==> config.mk <==
export PLATFORM = ihp-sg13g2
export DESIGN_NAME = delay_credit_buffer
export DESIGN_NICKNAME = d
export VERILOG_FILES = /design/src/rtl/delay_credit_buffer.sv
export SDC_FILE = /design/constraint.sdc
export NUM_CORES = 1
export LEC_CHECK = 0
export ABC_AREA = 0
export BUFFER_PORTS_ARGS = -buffer_cell sg13g2_buf_2
export CAP_MARGIN = 20
export CORE_MARGIN = 25
export CORE_UTILIZATION = 31
export CTS_CLUSTER_DIAMETER = 200
export DETAILED_ROUTE_END_ITERATION = 10
export GPL_TIMING_DRIVEN = 0
export HOLD_SLACK_MARGIN = 0.08
export PLACE_DENSITY_LB_ADDON = 0.25
export SLEW_MARGIN = 10
export SYNTH_ARGS = -nofsm -noshare
export SYNTH_HDL_FRONTEND = slang
export SYNTH_SLANG_ARGS = --single-unit
==> constraint.sdc <==
create_clock -name clk -period 1.5 [get_ports clk]
set_clock_uncertainty 0.1 [all_clocks]
set_input_delay 0.075 -clock clk [delete_from_list [all_inputs] [get_ports clk]]
set_output_delay 0.075 -clock clk [all_outputs]
set_load 0.02 [all_outputs]
==> src/rtl/delay_credit_buffer.sv <==
// delay_credit_buffer: credit-gated FIFO absorbing the tail of a fixed-latency delay line
// Optional feature macro: DCB_BYPASS_EN (combinational arr_* -> out_* path when empty).
// Ports:
//   clk, reset (async active-low)
//   launch_ready / launch       : credit gate at the head of the delay line
//   arr_valid / arr_data        : delay line tail, no backpressure
//   out_valid / out_data / out_ready : registered-head valid/ready output
//   level, credits              : FIFO occupancy and remaining launch credits
//   err_overrun, err_launch     : sticky protocol error flags
module delay_credit_buffer #(
  parameter int WIDTH = 32,
  parameter int DEPTH = 8,
  parameter int CW = $clog2(DEPTH + 1)
) (
  input  logic             clk,
  input  logic             reset,
  output logic             launch_ready,
  input  logic             launch,
  input  logic             arr_valid,
  input  logic [WIDTH-1:0] arr_data,
  output logic             out_valid,
  output logic [WIDTH-1:0] out_data,
  input  logic             out_ready,
  output logic [CW-1:0]    level,
  output logic [CW-1:0]    credits,
  output logic             err_overrun,
  output logic             err_launch
);
  localparam int AW = (DEPTH > 1) ? $clog2(DEPTH) : 1;
  logic [WIDTH-1:0] mem [DEPTH];
  logic [AW-1:0] wr_ptr, rd_ptr, rd_nxt;
  logic [WIDTH-1:0] head_q, head_nxt;
  logic byp, full, pop, fifo_pop, push, take;
  logic [CW-1:0] level_nxt, credits_nxt;
  assign launch_ready = credits != '0;
  always_comb begin
`ifdef DCB_BYPASS_EN
    byp = (level == '0) & arr_valid;
`else
    byp = 1'b0;
`endif
    full = level == CW'(DEPTH);
    out_valid = byp | (level != '0);
    out_data = byp ? arr_data : head_q;
    pop = out_valid & out_ready;
    fifo_pop = pop & ~byp;
    // a bypassed word that is consumed the same cycle is never stored
    push = arr_valid & (~full | pop) & ~(byp & pop);
    take = launch & (credits != '0);
    rd_nxt = rd_ptr + AW'(fifo_pop);
    // next head comes from the arriving word when it lands straight at the head slot
    head_nxt = (push && wr_ptr == rd_nxt) ? arr_data : mem[rd_nxt];
    level_nxt = level + CW'(push) - CW'(fifo_pop);
    credits_nxt = credits + CW'(pop) - CW'(take);
  end
  always_ff @(posedge clk or negedge reset) begin
    if (!reset) begin
      wr_ptr <= '0;
      rd_ptr <= '0;
      level <= '0;
      credits <= CW'(DEPTH);
      head_q <= '0;
      err_overrun <= 1'b0;
      err_launch <= 1'b0;
    end else begin
      wr_ptr <= wr_ptr + AW'(push);
      rd_ptr <= rd_nxt;
      level <= level_nxt;
      credits <= credits_nxt;
      if (level_nxt != '0) head_q <= head_nxt;
      err_overrun <= err_overrun | (arr_valid & full & ~pop);
      err_launch <= err_launch | (launch & (credits == '0));
    end
  end
  always_ff @(posedge clk)
    if (push) mem[wr_ptr] <= arr_data;
  a_no_credit_overflow: assert property (@(posedge clk) disable iff (!reset) !(pop && credits == CW'(DEPTH)));
  a_credit_range: assert property (@(posedge clk) disable iff (!reset) credits <= CW'(DEPTH) && level <= CW'(DEPTH));
endmodule

==> ihp-sg13g2_excerpts/config.mk <==
# From ihp-sg13g2/config.mk (excerpt)
# The design's config.mk overrides what is set with ?=.
export DONT_USE_CELLS += \
sg13g2_lgcp_1 \
sg13g2_sighold \
sg13g2_slgcp_1 \
sg13g2_dfrbp_2
export MIN_ROUTING_LAYER    ?= Metal2
export MAX_ROUTING_LAYER    ?= Metal5
==> ihp-sg13g2_excerpts/tech.lef <==
# From ihp-sg13g2/lef/sg13g2_tech.lef (excerpt)
LAYER Metal1
  TYPE ROUTING ;
  DIRECTION HORIZONTAL ;
  PITCH 0.42 ;
  WIDTH 0.16 ;
END Metal1
LAYER Metal2
  TYPE ROUTING ;
  DIRECTION VERTICAL ;
  PITCH 0.48 ;
  WIDTH 0.20 ;
END Metal2
LAYER Metal3
  TYPE ROUTING ;
  DIRECTION HORIZONTAL ;
  PITCH 0.42 ;
  WIDTH 0.20 ;
END Metal3
LAYER Metal4
  TYPE ROUTING ;
  DIRECTION VERTICAL ;
  PITCH 0.48 ;
  WIDTH 0.20 ;
END Metal4
LAYER Metal5
  TYPE ROUTING ;
  DIRECTION HORIZONTAL ;
  PITCH 0.42 ;
  WIDTH 0.20 ;
END Metal5
# From ihp-sg13g2/lef/sg13g2_stdcell.lef (excerpt)
SITE CoreSite
  CLASS CORE ;
  SIZE 0.48 BY 3.78 ;
END CoreSite
==> ihp-sg13g2_excerpts/setRC.tcl <==
# From ihp-sg13g2/setRC.tcl (excerpt)
# kohm/um and pF/um, for estimates until the routed wires are extracted.
set_layer_rc -layer Metal2 -resistance 2.53519E-03 -capacitance 1.69121E-04
set_layer_rc -layer Metal3 -resistance 1.54329E-03 -capacitance 1.82832E-04
set_layer_rc -layer Metal4 -resistance 6.31424E-04 -capacitance 1.66454E-04
set_layer_rc -layer Metal5 -resistance 6.84051E-04 -capacitance 8.57431E-05
set_wire_rc -signal -resistance 2.07259E-03 -capacitance 1.73072E-04
set_wire_rc -clock -resistance 2.48603E-03 -capacitance 1.44812E-04
==> ihp-sg13g2_excerpts/cells.lib <==
/* Excerpt of the cell library that the flow read, with its values unchanged. Cells: for some kinds
   of gate, the type with the most total area after synthesis of run 1. Some cells of the worst
   setup path after layout of run 1 are included. Some of that path's arcs have their delay table,
   in full. The other tables are samples, cut to their first index points. Other cells, attributes
   and tables are omitted. */
/* ihp-sg13g2/lib/sg13g2_stdcell_typ_1p20V_25C.lib */
library (sg13g2_stdcell_typ_1p20V_25C) {
  delay_model : table_lookup;
  capacitive_load_unit (1,pf);
  leakage_power_unit : "1pW";
  time_unit : "1ns";
  voltage_unit : "1V";
  nom_temperature : 25;
  nom_voltage : 1.2;
  operating_conditions (sg13g2_stdcell_typ_1p20V_25C) {
    process : 1;
    temperature : 25;
    voltage : 1.2;
  }
  power_lut_template (POWER_7x7ds1) {
    variable_1 : input_transition_time;
    variable_2 : total_output_net_capacitance;
  }
  lu_table_template (TIMING_DELAY_7x7ds1) {
    variable_1 : input_net_transition;
    variable_2 : total_output_net_capacitance;
  }
  power_lut_template (passive_POWER_7x1ds1) {
    variable_1 : input_transition_time;
  }
  cell (sg13g2_a21oi_2) {
    area : 14.5152;
    pin (Y) {
      direction : "output";
      function : "!((A1*A2)+B1)";
      timing () {
        related_pin : "A2";
        timing_sense : negative_unate;
        timing_type : combinational;
        cell_rise (TIMING_DELAY_7x7ds1) {
          index_1 ("0.0186, 0.0966, 0.174, 0.3294, 0.6408, 1.263, 2.5074");
          index_2 ("0.001, 0.0468, 0.078, 0.1296, 0.216, 0.36, 0.6");
          values ( \
            "0.0509954, 0.185723, 0.276053, 0.425305, 0.674506, 1.09062, 1.78287", \
            "0.0785486, 0.218856, 0.309313, 0.458601, 0.708429, 1.12431, 1.81796", \
            "0.0945351, 0.246691, 0.338073, 0.487466, 0.737381, 1.15398, 1.84574", \
            "0.115043, 0.29586, 0.39299, 0.545452, 0.796008, 1.21197, 1.90491", \
            "0.139365, 0.374467, 0.487033, 0.653668, 0.913164, 1.33236, 2.02566", \
            "0.166534, 0.485578, 0.62723, 0.82579, 1.11708, 1.55978, 2.26214", \
            "0.203125, 0.633946, 0.824522, 1.08217, 1.43557, 1.9471, 2.70491" \
          );
        }
      }
    }
    pin (A1) {
      direction : "input";
      capacitance : 0.00581304;
      rise_capacitance : 0.00575811;
      fall_capacitance : 0.00586796;
    }
    pin (A2) {
      direction : "input";
      capacitance : 0.00608028;
      rise_capacitance : 0.00617136;
      fall_capacitance : 0.0059892;
    }
    pin (B1) {
      direction : "input";
      capacitance : 0.00564011;
      rise_capacitance : 0.00578165;
      fall_capacitance : 0.00549856;
    }
  }
  cell (sg13g2_a22oi_1) {
    area : 10.8486;
    cell_leakage_power : 138.865;
    pin (Y) {
      direction : "output";
      function : "!((A1*A2)+(B1*B2))";
    }
    pin (A1) {
      direction : "input";
      capacitance : 0.00310361;
      rise_capacitance : 0.00308057;
      fall_capacitance : 0.00312665;
    }
    pin (A2) {
      direction : "input";
      capacitance : 0.00309569;
      rise_capacitance : 0.00314706;
      fall_capacitance : 0.00304433;
    }
    pin (B1) {
      direction : "input";
      capacitance : 0.00303787;
      rise_capacitance : 0.00317505;
      fall_capacitance : 0.0029007;
    }
    pin (B2) {
      direction : "input";
      capacitance : 0.00301539;
      rise_capacitance : 0.00307879;
      fall_capacitance : 0.002952;
    }
  }
  cell (sg13g2_buf_2) {
    area : 9.072;
    cell_leakage_power : 181.545;
    pin (X) {
      direction : "output";
      function : "A";
    }
    pin (A) {
      direction : "input";
      capacitance : 0.00261926;
      rise_capacitance : 0.002663;
      fall_capacitance : 0.00257552;
    }
  }
  cell (sg13g2_buf_8) {
    area : 23.5872;
    pin (X) {
      direction : "output";
      function : "A";
      timing () {
        related_pin : "A";
        timing_sense : positive_unate;
        timing_type : combinational;
        cell_fall (TIMING_DELAY_7x7ds1) {
          index_1 ("0.0186, 0.0966, 0.174, 0.3294, 0.6408, 1.263, 2.5074");
          index_2 ("0.001, 0.1872, 0.312, 0.5184, 0.864, 1.44, 2.4");
          values ( \
            "0.0630408, 0.128584, 0.164302, 0.222447, 0.319423, 0.480942, 0.749679", \
            "0.100198, 0.166951, 0.202729, 0.260967, 0.357986, 0.519298, 0.787991", \
            "0.124937, 0.193854, 0.229647, 0.287936, 0.384826, 0.546217, 0.814808", \
            "0.160674, 0.234479, 0.270332, 0.328381, 0.425315, 0.58644, 0.855168", \
            "0.209615, 0.292884, 0.329405, 0.386781, 0.483137, 0.643491, 0.912004", \
            "0.270826, 0.368124, 0.405768, 0.465241, 0.5607, 0.720198, 0.98756", \
            "0.347584, 0.465706, 0.509064, 0.569767, 0.666411, 0.82741, 1.09411" \
          );
        }
      }
    }
    pin (A) {
      direction : "input";
      capacitance : 0.00856578;
      rise_capacitance : 0.00870885;
      fall_capacitance : 0.00842272;
    }
  }
  cell (sg13g2_dfrbpq_1) {
    area : 48.9888;
    cell_leakage_power : 510.516;
    pin (Q) {
      direction : "output";
      function : "IQ";
    }
    pin (CLK) {
      direction : "input";
      capacitance : 0.00276968;
      rise_capacitance : 0.00296935;
      fall_capacitance : 0.00253673;
      internal_power () {
        rise_power (passive_POWER_7x1ds1) {
          index_1 ("0.0186, 0.0966");
          values ( \
            "0.0110468, 0.0106605" \
          );
        }
      }
    }
    pin (D) {
      direction : "input";
      capacitance : 0.00141962;
      rise_capacitance : 0.00140953;
      fall_capacitance : 0.00142972;
    }
    pin (RESET_B) {
      direction : "input";
      capacitance : 0.00508666;
      rise_capacitance : 0.00509659;
      fall_capacitance : 0.00507838;
    }
    ff (IQ,IQN) {
      clear : "RESET_B'";
      clocked_on : "CLK";
      next_state : "D";
    }
  }
  cell (sg13g2_mux2_1) {
    area : 18.144;
    cell_leakage_power : 246.339;
    pin (X) {
      direction : "output";
      function : "(!S*A0)+(S*A1)";
      internal_power () {
        related_pin : "S";
        rise_power (POWER_7x7ds1) {
          index_1 ("0.0186, 0.0966, 0.174");
          index_2 ("0.001, 0.0234, 0.039");
          values ( \
            "0.00907677, 0.00945737, 0.00948487", \
            "0.00898543, 0.00934673, 0.00940513", \
            "0.00895423, 0.00924473, 0.00930633" \
          );
        }
      }
    }
    pin (A0) {
      direction : "input";
      capacitance : 0.00278055;
      rise_capacitance : 0.00282301;
      fall_capacitance : 0.00273808;
    }
    pin (A1) {
      direction : "input";
      capacitance : 0.00288461;
      rise_capacitance : 0.0029269;
      fall_capacitance : 0.00284232;
    }
    pin (S) {
      direction : "input";
      capacitance : 0.00505031;
      rise_capacitance : 0.00509659;
      fall_capacitance : 0.00500403;
    }
  }
  cell (sg13g2_nand3_1) {
    area : 9.072;
    cell_leakage_power : 87.1848;
    pin (Y) {
      direction : "output";
      function : "!(A*B*C)";
    }
    pin (A) {
      direction : "input";
      capacitance : 0.00287977;
      rise_capacitance : 0.00291574;
      fall_capacitance : 0.0028438;
    }
    pin (B) {
      direction : "input";
      capacitance : 0.00300949;
      rise_capacitance : 0.00311491;
      fall_capacitance : 0.00290407;
    }
    pin (C) {
      direction : "input";
      capacitance : 0.00297917;
      rise_capacitance : 0.00310025;
      fall_capacitance : 0.00285809;
    }
  }
  cell (sg13g2_o21ai_1) {
    area : 9.072;
    pin (Y) {
      direction : "output";
      function : "!((A1+A2)*B1)";
      timing () {
        related_pin : "A2";
        timing_sense : negative_unate;
        timing_type : combinational;
        cell_fall (TIMING_DELAY_7x7ds1) {
          index_1 ("0.0186, 0.0966, 0.174, 0.3294, 0.6408, 1.263, 2.5074");
          index_2 ("0.001, 0.0234, 0.039, 0.0648, 0.108, 0.18, 0.3");
          values ( \
            "0.0393224, 0.133673, 0.19786, 0.304057, 0.481726, 0.777599, 1.27088", \
            "0.0625656, 0.168741, 0.233757, 0.340186, 0.518086, 0.81456, 1.30742", \
            "0.0752713, 0.197652, 0.26575, 0.373535, 0.551716, 0.848064, 1.34173", \
            "0.0903018, 0.244209, 0.320506, 0.435625, 0.617644, 0.914489, 1.40805", \
            "0.105905, 0.314431, 0.408094, 0.540585, 0.739224, 1.04678, 1.54334", \
            "0.119384, 0.412472, 0.536391, 0.703169, 0.938571, 1.28172, 1.80436", \
            "0.127418, 0.532428, 0.707497, 0.935265, 1.23622, 1.65535, 2.25106" \
          );
        }
      }
    }
    pin (A1) {
      direction : "input";
      capacitance : 0.00337155;
      rise_capacitance : 0.00346418;
      fall_capacitance : 0.00327892;
    }
    pin (A2) {
      direction : "input";
      capacitance : 0.0033406;
      rise_capacitance : 0.00352754;
      fall_capacitance : 0.00315366;
    }
    pin (B1) {
      direction : "input";
      capacitance : 0.00320963;
      rise_capacitance : 0.00329962;
      fall_capacitance : 0.00311964;
    }
  }
}
# Use of the excerpt's cells after synthesis of run 1
synth_cells_by_type:
  columns: ["cell_type", "count", "area_um2"]
  rows:
  - ["dfrbpq_1", 304, 14892.6]
  - ["mux2_1", 291, 5279.9]
  - ["a22oi_1", 64, 694.3]
  - ["nand3_1", 69, 626.0]
  - ["buf_2", 67, 607.8]
  - ["a21oi_2", 30, 435.5]
  - ["o21ai_1", 9, 81.6]
  - ["buf_8", 3, 70.8]
  - ["other types (25)", 267, 3394.7]
  - ["all cells", 1104, 26083.2]

# Slew, load and delay along the final worst setup path of run 1
# With extracted wires. A load is pins plus wire; the timer also models wire resistance, so a delay can differ from the table's value at that load.
layout_path_start:
  path_type: "flip-flop to flip-flop"
  launch_clock_arrival_ns: 0.2684
layout_path_arcs:
  columns: ["cell_type", "arc", "edge_in_out", "wire_delay_in_ns", "input_slew_ns", "fanout", "load_pF", "arc_delay_ns", "t_out_ns"]
  rows:
  - ["dfrbpq_2", "CLK to Q", "rise to fall", 0.0000, 0.0265, 2, 0.0120, 0.1856, 0.4540]
  - ["buf_8", "A to X", "fall to fall", 0.0001, 0.0318, 6, 0.0221, 0.0767, 0.5308]
  - ["or4_1", "A to X", "fall to fall", 0.0004, 0.0239, 1, 0.0090, 0.2193, 0.7506]
  - ["buf_8", "A to X", "fall to fall", 0.0001, 0.0595, 4, 0.0260, 0.0914, 0.8420]
  - ["and2_2", "B to X", "fall to fall", 0.0000, 0.0261, 5, 0.0280, 0.1159, 0.9580]
  - ["buf_1", "A to X", "fall to fall", 0.0007, 0.0573, 1, 0.0067, 0.0832, 1.0419]
  - ["o21ai_1", "A2 to Y", "fall to rise", 0.0001, 0.0310, 1, 0.0063, 0.1010, 1.1430]
  - ["o21ai_1", "A2 to Y", "rise to fall", 0.0001, 0.0981, 2, 0.0094, 0.1025, 1.2455]
  - ["and2_1", "A to X", "fall to fall", 0.0001, 0.0757, 1, 0.0090, 0.1011, 1.3467]
  - ["buf_8", "A to X", "fall to fall", 0.0001, 0.0388, 6, 0.0881, 0.1026, 1.4493]
  - ["buf_16", "A to X", "fall to fall", 0.0007, 0.0479, 3, 0.0473, 0.0851, 1.5351]
  - ["buf_16", "A to X", "fall to fall", 0.0005, 0.0253, 8, 0.0832, 0.0804, 1.6160]
  - ["a21oi_2", "A2 to Y", "fall to rise", 0.0017, 0.0307, 1, 0.0044, 0.0655, 1.6832]
  - ["a22oi_1", "B2 to Y", "rise to fall", 0.0000, 0.0755, 1, 0.0042, 0.0680, 1.7512]
layout_capture:
  arrival_ns: 1.7513
  required_time_ns: 1.5408
  slack_ns: -0.2105

==> impl_metrics.yaml, run 1 <==
worst_setup_path:
  worst_setup_path_start_kind: "flop"
  rr_worst_depth: 13
  path_common_cell: "buf_8"
  crit_path_top_delay_cell: "or4_1"
  cp-startpoint: "level[3]"
  cp.buffers_inverters: 6
  path_class: "reg2reg"
  critPathTopFamily: "buffers and inverters"
  cp.arrival_ns: 1.75
  crit_path_cell_trace: "buf_8 -> or4_1 -> buf_8 -> and2_2 -> buf_1 -> o21ai_1 -> o21ai_1 -> and2_1 -> buf_8 -> buf_16 -> buf_16 -> a21oi_2 -> a22oi_1"
  max_stage_delay_ns: 0.22
  reg2reg_to: "out_data[25]"
  worstPathRequired_ns: 1.54
  path_max_fanout: 8
  r2r-start: "level[3]"
  r2r_slack_ns: -0.21
  endpoint_kind: "flop"
sta:
  post-route-period-util_pct: 114
  final_hold_viol_count: 0
  slew_headroom_pct: 87.8
  worst-slew-pin-transition_ns: 0.305
  timing.final.max_slew_violations: 0
  drv_fanout: 0
  rsz0062_at_grt: "true"
  finalSetupViolCount: 194
  setup_slack_ns: -0.211
  fmax_mhz: 585
  finalCriticalPeriod_ns: 1.71
layout:
  seq_area_um2: 14900
  multi_input_area_um2: 9790
  diodes: 0
  syn2layout_area_growth_pct: 37.2
  final_cell_count_no_fill: 1691
  final_nets: 1728
  fin_util_pct: 43.1
  nFillCells: 4734
  drive_gt1_share_pct: 20.8
route:
  drt_wl_total_um: 61100
  num_vias: 9888
  wl_per_cell_um: 36.1
  drt_iter0_drc: 361
  wl_metal2_um: 31100
  ant_nets: 0
  dr.pass1.iters: 4
  route.metal4.wl_um: 1030
  route.detailed.drc: 0
  avgViaCountPerCell: 5.85
  route.metal3.wl_um: 29000
die:
  die_w_um: 340
  io_pins: 81
  dieArea_um2: 116000
  initial_utilization_pct: 31.4
  coreArea_um2: 83200
  tapCellCount: 0
  die_y_um: 340
  rows: 76
logic_synthesis:
  synthTopCellsByCount: "dfrbpq_1 (304), mux2_1 (291), nand3_1 (69)"
  yosysUniqueCellTypes: 33
  yosysTopAreaCell: "dfrbpq_1"
  yosysWarnings: 1
  avgSynthCellArea_um2: 23.6
  yosysMostFrequentCell: "dfrbpq_1"
  synthFlopType: "dfrbpq_1"
  syn_area_um2: 26100
  yosysSeqAreaShare_pct: 57.1
  synth_area_leaders: "dfrbpq_1 (57%), mux2_1 (20%), mux4_1 (4.7%), a22oi_1 (2.7%), nand3_1 (2.4%)"
  synth_top_area_share_pct: 57.1
  ys_ff_latch: 304
  syn_inst: 1104
global_routing:
  grt_pass1_vias: 10696
  grt_max_degree: 9
  grt_pass1_wl_um: 87200
  grt_usage_pct: 6.76
  gr-total-overflow: 0
  antenna_found_initial: 0
clock_tree:
  cts_tree: "done"
  clk_pin_slew_ns: 0.03
  clock-root-buffer: "buf_16"
  cts_sinks: 304
  clk_latency_ns: 0.27
  htree_levels: 3
  numCtsBuffers: 47
  ctsLongestPathBuffers: 3
min_path:
  hold_path.class: "in2async"
pwr:
  leakagePower_nw: 3300
  vdd_drop_max_uv: 17900
  p_per_area_nw_per_um2: 1120
place:
  io_buffer_count: 47
  routabilityCongestion: 0.497
  placed_cells: 1517
  place_hpwl_um: 45200
status:
  status: "finished with violations"
  violations: "negative setup slack"
flow_run:
  maxCapViolations: 0
layout by cell type, fill, tap and decap left out, types with 6 or more instances in the layout:
master / n
xnor2_1: 10
nand2_1: 37
or2_1: 32
a21oi_2: 31
a22oi_1: 64
buf_8: 54
buf_2: 109
buf_1: 111
inv_1: 39
tiehi: 256
nand2b_1: 6
buf_16: 110
nand3_1: 69
dfrbpq_1: 300
nand2_2: 7
nor2_1: 12
mux2_1: 291
o21ai_1: 9
a21oi_1: 11
buf_4: 26
mux4_1: 32
dlygate4sd3_1: 37
routing by layer:
layer / share of wire (%) / global-route usage, % / vias to the layer above
Metal1: - / - / 5141
Metal2: 51 / 15.6 / 4605
Metal3: 47 / 11.8 / 140
Metal4: 1.7 / 0.0364 / 2
Metal5: 0.0033 / 0 / -
sequential cells by signal, summed over array words and instances, names as in the netlist:
register,cells
out_data,32
credits,4
mem,256
level,4
rd_ptr,3
err_overrun,1
wr_ptr,3
err_launch,1
repair_timing:
item / CTS / global route
endpoints found under the setup margin: 293 / 248
pin swaps: 42 / 35
hold endpoints to repair: 230 / 0
hold buffers: 37 / 0
gates resized for setup: 249 / 108
setup buffers: 44 / 58
kinds of logic after synthesis:
family	Yosys count	share of synthesized area, %
buf+inv	154	5.56
mux	323	24.9
xor+xnor	13	0.723
simple gates	189	6.36
flops	304	57.1
compound gates	120	5.32
other cells	1	0.0278
through the flow:
stage               area [um2]  setup TNS [ns]  setup slack, ns  hold WS, ns  total power, mW
finish                   35800          -10.84           -0.211        0.106             40.0
floorplan                27900           -3.19           -0.104       0.0720             26.1
global route             35800          -28.57           -0.295        0.112             41.9
global placement         28400          -37.17           -0.360        0.175             29.3
detailed placement       29200         -162.87           -0.989        0.177             30.1
CTS                      34000           -9.28           -0.251       0.0893             39.2
worst reg2reg max path, stage by stage, from the launching register on:
cell and delay (ns):
dfrbpq_2 0.19, buf_8 0.08, or4_1 0.22, buf_8 0.09
and2_2 0.12, buf_1 0.08, o21ai_1 0.10, o21ai_1 0.10
and2_1 0.10, buf_8 0.10, buf_16 0.09, buf_16 0.08
a21oi_2 0.07, a22oi_1 0.07
layout make-up:
type,instances,area share [%]
multi-input cells,645,27.3
plain buffers,103,4.96
repair buffers,295,14.1
tie cells,256,5.19
inverters,39,0.593
clock buffers,49,6.21
flip-flops and latches,304,41.6
power by group:
group | internal (mW) | switching (mW) | total [mW]
clock | 4.75 | 2.48 | 7.24
sequential | 16.7 | 1.35 | 18.1
combinational | 8.58 | 6.13 | 14.7
worst max path at each step:
stage | endpoint | slack, ns | cells past startpoint
3_5_place_dp | out_data[14] | -0.99 | 14
2_1_floorplan | out_data[10] | -0.10 | 11
6_report | out_data[25] | -0.21 | 13
4_1_cts | out_data[29] | -0.25 | 13
5_1_grt | out_data[29] | -0.29 | 12
3_3_place_gp | out_data[13] | -0.36 | 11
Note: power is estimated with default switching activity, not from simulation.
==> inputs of run 2 (changes only) <==
==> constraint.sdc (replaced) <==
create_clock -name clk -period 1.5 [get_ports clk]
set_clock_uncertainty 0.1 [all_clocks]
set_input_delay 0.375 -clock clk [delete_from_list [all_inputs] [get_ports clk]]
set_output_delay 0.375 -clock clk [all_outputs]
set_load 0.02 [all_outputs]
==> impl_metrics.yaml, run 2 (synthesis gave the netlist of run 1 again) <==
sta:
  drv_fanout: 0
  rsz0062_at_grt: "true"
  worst-slew-pin-transition_ns: 0.327
  slew_headroom_pct: 87.0
  fmax_mhz: 558
  setup-tns-final_ns: -44.51
  timing.final.max_slew_violations: 0
  finalSetupViolCount: 271
  final_hold_viol_count: 0
  finalCriticalPeriod_ns: 1.79
  post-route-period-util_pct: 119
  setup_slack_ns: -0.291
die:
  dieArea_um2: 116000
  initial_utilization_pct: 31.4
  io_pins: 81
  coreArea_um2: 83200
  tapCellCount: 0
  die_y_um: 340
  die_w_um: 340
  rows: 76
route:
  dr.pass1.iters: 4
  wl_per_cell_um: 35.4
  route.detailed.drc: 0
  num_vias: 9653
  drt_wl_total_um: 58400
  drt_iter0_drc: 412
  ant_nets: 0
  avgViaCountPerCell: 5.84
layout:
  syn2layout_area_growth_pct: 34.7
  nFillCells: 4781
  diodes: 0
  final_nets: 1689
  drive_gt1_share_pct: 21.7
  largest_reg_flops: 256
  final_cell_mix: "dfrbpq_1 (300), mux2_1 (291), tiehi (256), buf_2 (110), buf_16 (105)"
  top_register: "mem"
  seq_area_um2: 14900
  multi_input_area_um2: 9790
  final_common_cell: "dfrbpq_1"
  final_cell_count_no_fill: 1652
global_routing:
  grt_pass1_vias: 10411
  grt_pass1_wl_um: 84100
  gr-total-overflow: 0
  grt_max_degree: 9
  grt_usage_pct: 6.47
  antenna_found_initial: 0
clock_tree:
  cts_tree: "done"
  clk_latency_ns: 0.27
  numCtsBuffers: 47
  ctsLongestPathBuffers: 3
  htree_levels: 3
  postCtsHoldBufs: 0
  clock-root-buffer: "buf_16"
  clk_pin_slew_ns: 0.03
  cts_sinks: 304
pwr:
  vdd_drop_max_uv: 14300
  p_per_area_nw_per_um2: 1130
  leakagePower_nw: 3320
status:
  status: "finished with violations"
  violations: "negative setup slack"
place:
  io_buffer_count: 47
  place_hpwl_um: 43500
  place_ws_ns: -0.921
  placed_cells: 1517
  routabilityCongestion: 0.499
worst_setup_path:
  r2r_slack_ns: -0.29
  cp.arrival_ns: 1.84
  path_class: "reg2reg"
  endpoint_kind: "flop"
  r2r-start: "level[3]"
  rr_worst_depth: 14
  worst_setup_path_start_kind: "flop"
  reg2reg_to: "mem[2][6]"
  worstPathRequired_ns: 1.55
  path_max_fanout: 8
min_path:
  hold_path.class: "reg2reg"
  min_to: "err_launch"
  whs_path_depth: 1
  hold_start: "err_launch"
flow_run:
  maxCapViolations: 0
-- run 2: changes by cell type in the layout (fill, tap and decap cells not counted), sizes merged --
cell | before | now
dlygate4sd3 | 37 | 0
buf | 410 | 408
-- run 2: worst max path at each step --
stage | start | to | slack (ns) | cells after the start
final | level[3] | mem[2][6] | -0.29 | 14
after global placement | out_ready | out_data[17] | -0.45 | 9
after CTS | level[2] | out_data[24] | -0.28 | 12
after floorplan | level[1] | out_data[10] | -0.10 | 11
after detailed placement | out_ready | out_data[18] | -0.92 | 12
after global routing | level[3] | mem[2][3] | -0.37 | 14
-- run 2: power breakdown --
| group | internal (mW) | switching [mW] | total, mW |
|---|---|---|---|
| Combinational | 8.32 | 5.92 | 14.2 |
| Clock | 4.75 | 2.51 | 7.26 |
| Sequential | 16.7 | 1.37 | 18.1 |
| Total | 29.8 | 9.81 | 39.6 |
-- run 2: critical path, cell delays in order, from the launching register on --
cell,delay (ns)
dfrbpq_2,0.19
buf_8,0.08
buf_8,0.07
buf_16,0.07
nor2b_2,0.08
a21oi_2,0.12
buf_8,0.12
buf_8,0.07
buf_8,0.06
nand2_2,0.07
nor3_2,0.15
buf_2,0.15
buf_8,0.09
buf_16,0.07
mux2_1,0.15
-- run 2: final cells by class --
type	count	area share (%)
tie cells	256	5.29
clock buffers	49	6.33
inverters	39	0.604
flip-flops and latches	304	42.4
multi-input cells	645	27.9
plain buffers	107	5.38
repair buffers	252	12.1
-- run 2: metrics by stage --
stage | hold WS [ns] | area (um2) | util (%) | power, mW
floorplan | 0.199 | 28000 | - | 26.1
global placement | 0.173 | 28400 | 34.1 | 29.2
detailed placement | 0.175 | 29200 | 35.1 | 29.9
CTS | 0.156 | 34000 | 40.9 | 39.0
global route | 0.154 | 35100 | 42.2 | 41.4
finish | 0.181 | 35100 | 42.2 | 39.6
-- run 2: timing repair --
| action | 4_1_cts | 5_1_grt |
|---|---|---|
| setup buffers | 73 | 38 |
| pin swaps | 14 | 46 |
| resized for setup | 272 | 92 |
| endpoints found under the setup margin | 293 | 295 |
-- run 2: per-layer routing --
layer | GRT usage (%) | routed length (um)
Metal2 | 14.7 | 29500
Metal5 | 0 | 149
Metal3 | 11.4 | 27800
Metal4 | 0.0255 | 954
==> inputs of run 3 (changes only) <==
Settings changed: CELL_PAD_IN_SITES_DETAIL_PLACEMENT set to 1, CELL_PAD_IN_SITES_GLOBAL_PLACEMENT set to 1.
==> impl_metrics.yaml, run 3 (synthesis gave the netlist of run 1 again) <==
status:
  status: "finished with violations"
  violations: "negative setup slack"
sta:
  setup_slack_ns: -0.285
  finalSetupViolCount: 277
  finalCriticalPeriod_ns: 1.78
  timing.final.max_slew_violations: 0
  fmax_mhz: 560
  slew_headroom_pct: 85.5
  final_hold_viol_count: 0
  setup-tns-final_ns: -35.69
  worst-slew-pin-transition_ns: 0.364
  holdWs_ns: 0.184
  rsz0062_at_grt: "true"
  post-route-period-util_pct: 119
  drv_fanout: 0
global_routing:
  antenna_found_initial: 0
  gr-total-overflow: 0
  grt_usage_pct: 6.98
  grt_pass1_vias: 11005
  grt_max_degree: 9
  grt_pass1_wl_um: 89800
die:
  initial_utilization_pct: 31.4
  coreArea_um2: 83200
  tapCellCount: 0
  rows: 76
  dieArea_um2: 116000
  die_y_um: 340
  die_w_um: 340
  io_pins: 81
worst_setup_path:
  worst_setup_path_start_kind: "flop"
  crit_path_cell_trace: "buf_8 -> buf_1 -> nor2b_2 -> a21oi_2 -> buf_8 -> buf_1 -> nand2_2 -> nor3_2 -> buf_2 -> buf_8 -> buf_8 -> mux2_1"
  worstPathRequired_ns: 1.55
  max_stage_delay_ns: 0.19
  cp.arrival_ns: 1.83
  path_class: "reg2reg"
  endpoint_kind: "flop"
  path_max_fanout: 8
  crit_path_top_delay_cell: "dfrbpq_2"
  path_common_cell: "buf_8"
route:
  wl_per_cell_um: 38.1
  route.metal4.wl_um: 462
  avgViaCountPerCell: 5.94
  drt_wl_total_um: 62600
  route.detailed.drc: 0
  wl_metal2_um: 33000
  dr.pass1.iters: 4
  route.metal3.wl_um: 29200
  drt_iter0_drc: 338
  num_vias: 9762
  ant_nets: 0
place:
  place_hpwl_um: 46600
  io_buffer_count: 47
  routabilityCongestion: 0.499
layout:
  largest_reg_flops: 256
  final_nets: 1680
  final_common_cell: "dfrbpq_1"
  top_register: "mem"
  final_cell_mix: "dfrbpq_1 (300), mux2_1 (291), tiehi (256), buf_1 (115), buf_2 (110)"
  syn2layout_area_growth_pct: 30.5
  drive_gt1_share_pct: 20.4
  nFillCells: 5311
  diodes: 0
clock_tree:
  numCtsBuffers: 47
  postCtsHoldBufs: 0
  cts_tree: "done"
  clock-root-buffer: "buf_16"
  cts_sinks: 304
  ctsLongestPathBuffers: 3
  htree_levels: 3
  clk_pin_slew_ns: 0.03
  clk_latency_ns: 0.28
pwr:
  p_per_area_nw_per_um2: 1160
  leakagePower_nw: 3230
  vdd_drop_max_uv: 17500
min_path:
  hold_path.class: "reg2reg"
flow_run:
  maxCapViolations: 0
[run 3: final cells by class]
class	count	area, um2	share of cell area, %
inverter	39	212	0.624
clock buffer	49	2220	6.53
timing repair buffer	245	3470	10.2
sequential	304	14900	43.8
tie	256	1860	5.46
multi-input combinational	645	9780	28.7
buffer	105	1600	4.71
[run 3: metrics by stage]
| stage | std cells | total power [mW] | instance area [um2] | utilization [%] | setup WS (ns) |
|---|---|---|---|---|---|
| after floorplan | 1359 | 26.1 | 28000 | - | -0.104 |
| after global placement | 1406 | 29.3 | 28400 | 34.1 | -0.451 |
| after detailed placement | 1518 | 30.2 | 29200 | 35.1 | -1.03 |
| after CTS | 1618 | 39.2 | 33400 | 40.1 | -0.274 |
| after global routing | 1643 | 41.3 | 34000 | 40.9 | -0.377 |
| final | 1643 | 39.4 | 34000 | 40.9 | -0.285 |
[run 3: path summary, 6_finish.rpt]
kind / start / endpoint / slack, ns / depth (start not counted)
worst min-delay path: err_overrun / err_overrun / 0.18 / 1
max in group asynchronous: reset / level[0] / 0.06 / 5
worst min register to register: err_overrun / err_overrun / 0.18 / 1
worst max register to register: level[3] / mem[2][7] / -0.28 / 12
worst max-delay path: level[3] / mem[2][7] / -0.28 / 12
min in group asynchronous: reset / out_data[9] / 0.57 / 3
[run 3: critical path, delay by kind of cell, from the launching register on]
family,cells,cell delay (ns)
mux,1,0.18
compound gates,1,0.10
flops,1,0.19
buf+inv,7,0.69
simple gates,3,0.38
[run 3: timing repair]
action | in CTS | in global routing
gates resized for setup | 245 | 51
endpoints found under the setup margin | 293 | 298
setup buffers | 59 | 30
endpoints found under the hold margin | 0 | 0
pin swaps | 21 | 37
[run 3: power breakdown]
group          switching (mW)  internal (mW)
sequential               1.37           16.7
combinational            6.10           7.90
clock                    2.53           4.75
total                    10.0           29.4
[run 3: metal layers]
metal | GRT usage [%] | vias up | share of wire (%)
Metal2 | 16.1 | 4633 | 53
Metal3 | 12.1 | 76 | 47
Metal1 | - | 5051 | -
Metal5 | 0 | - | 0.019
Metal4 | 0.0764 | 2 | 0.74
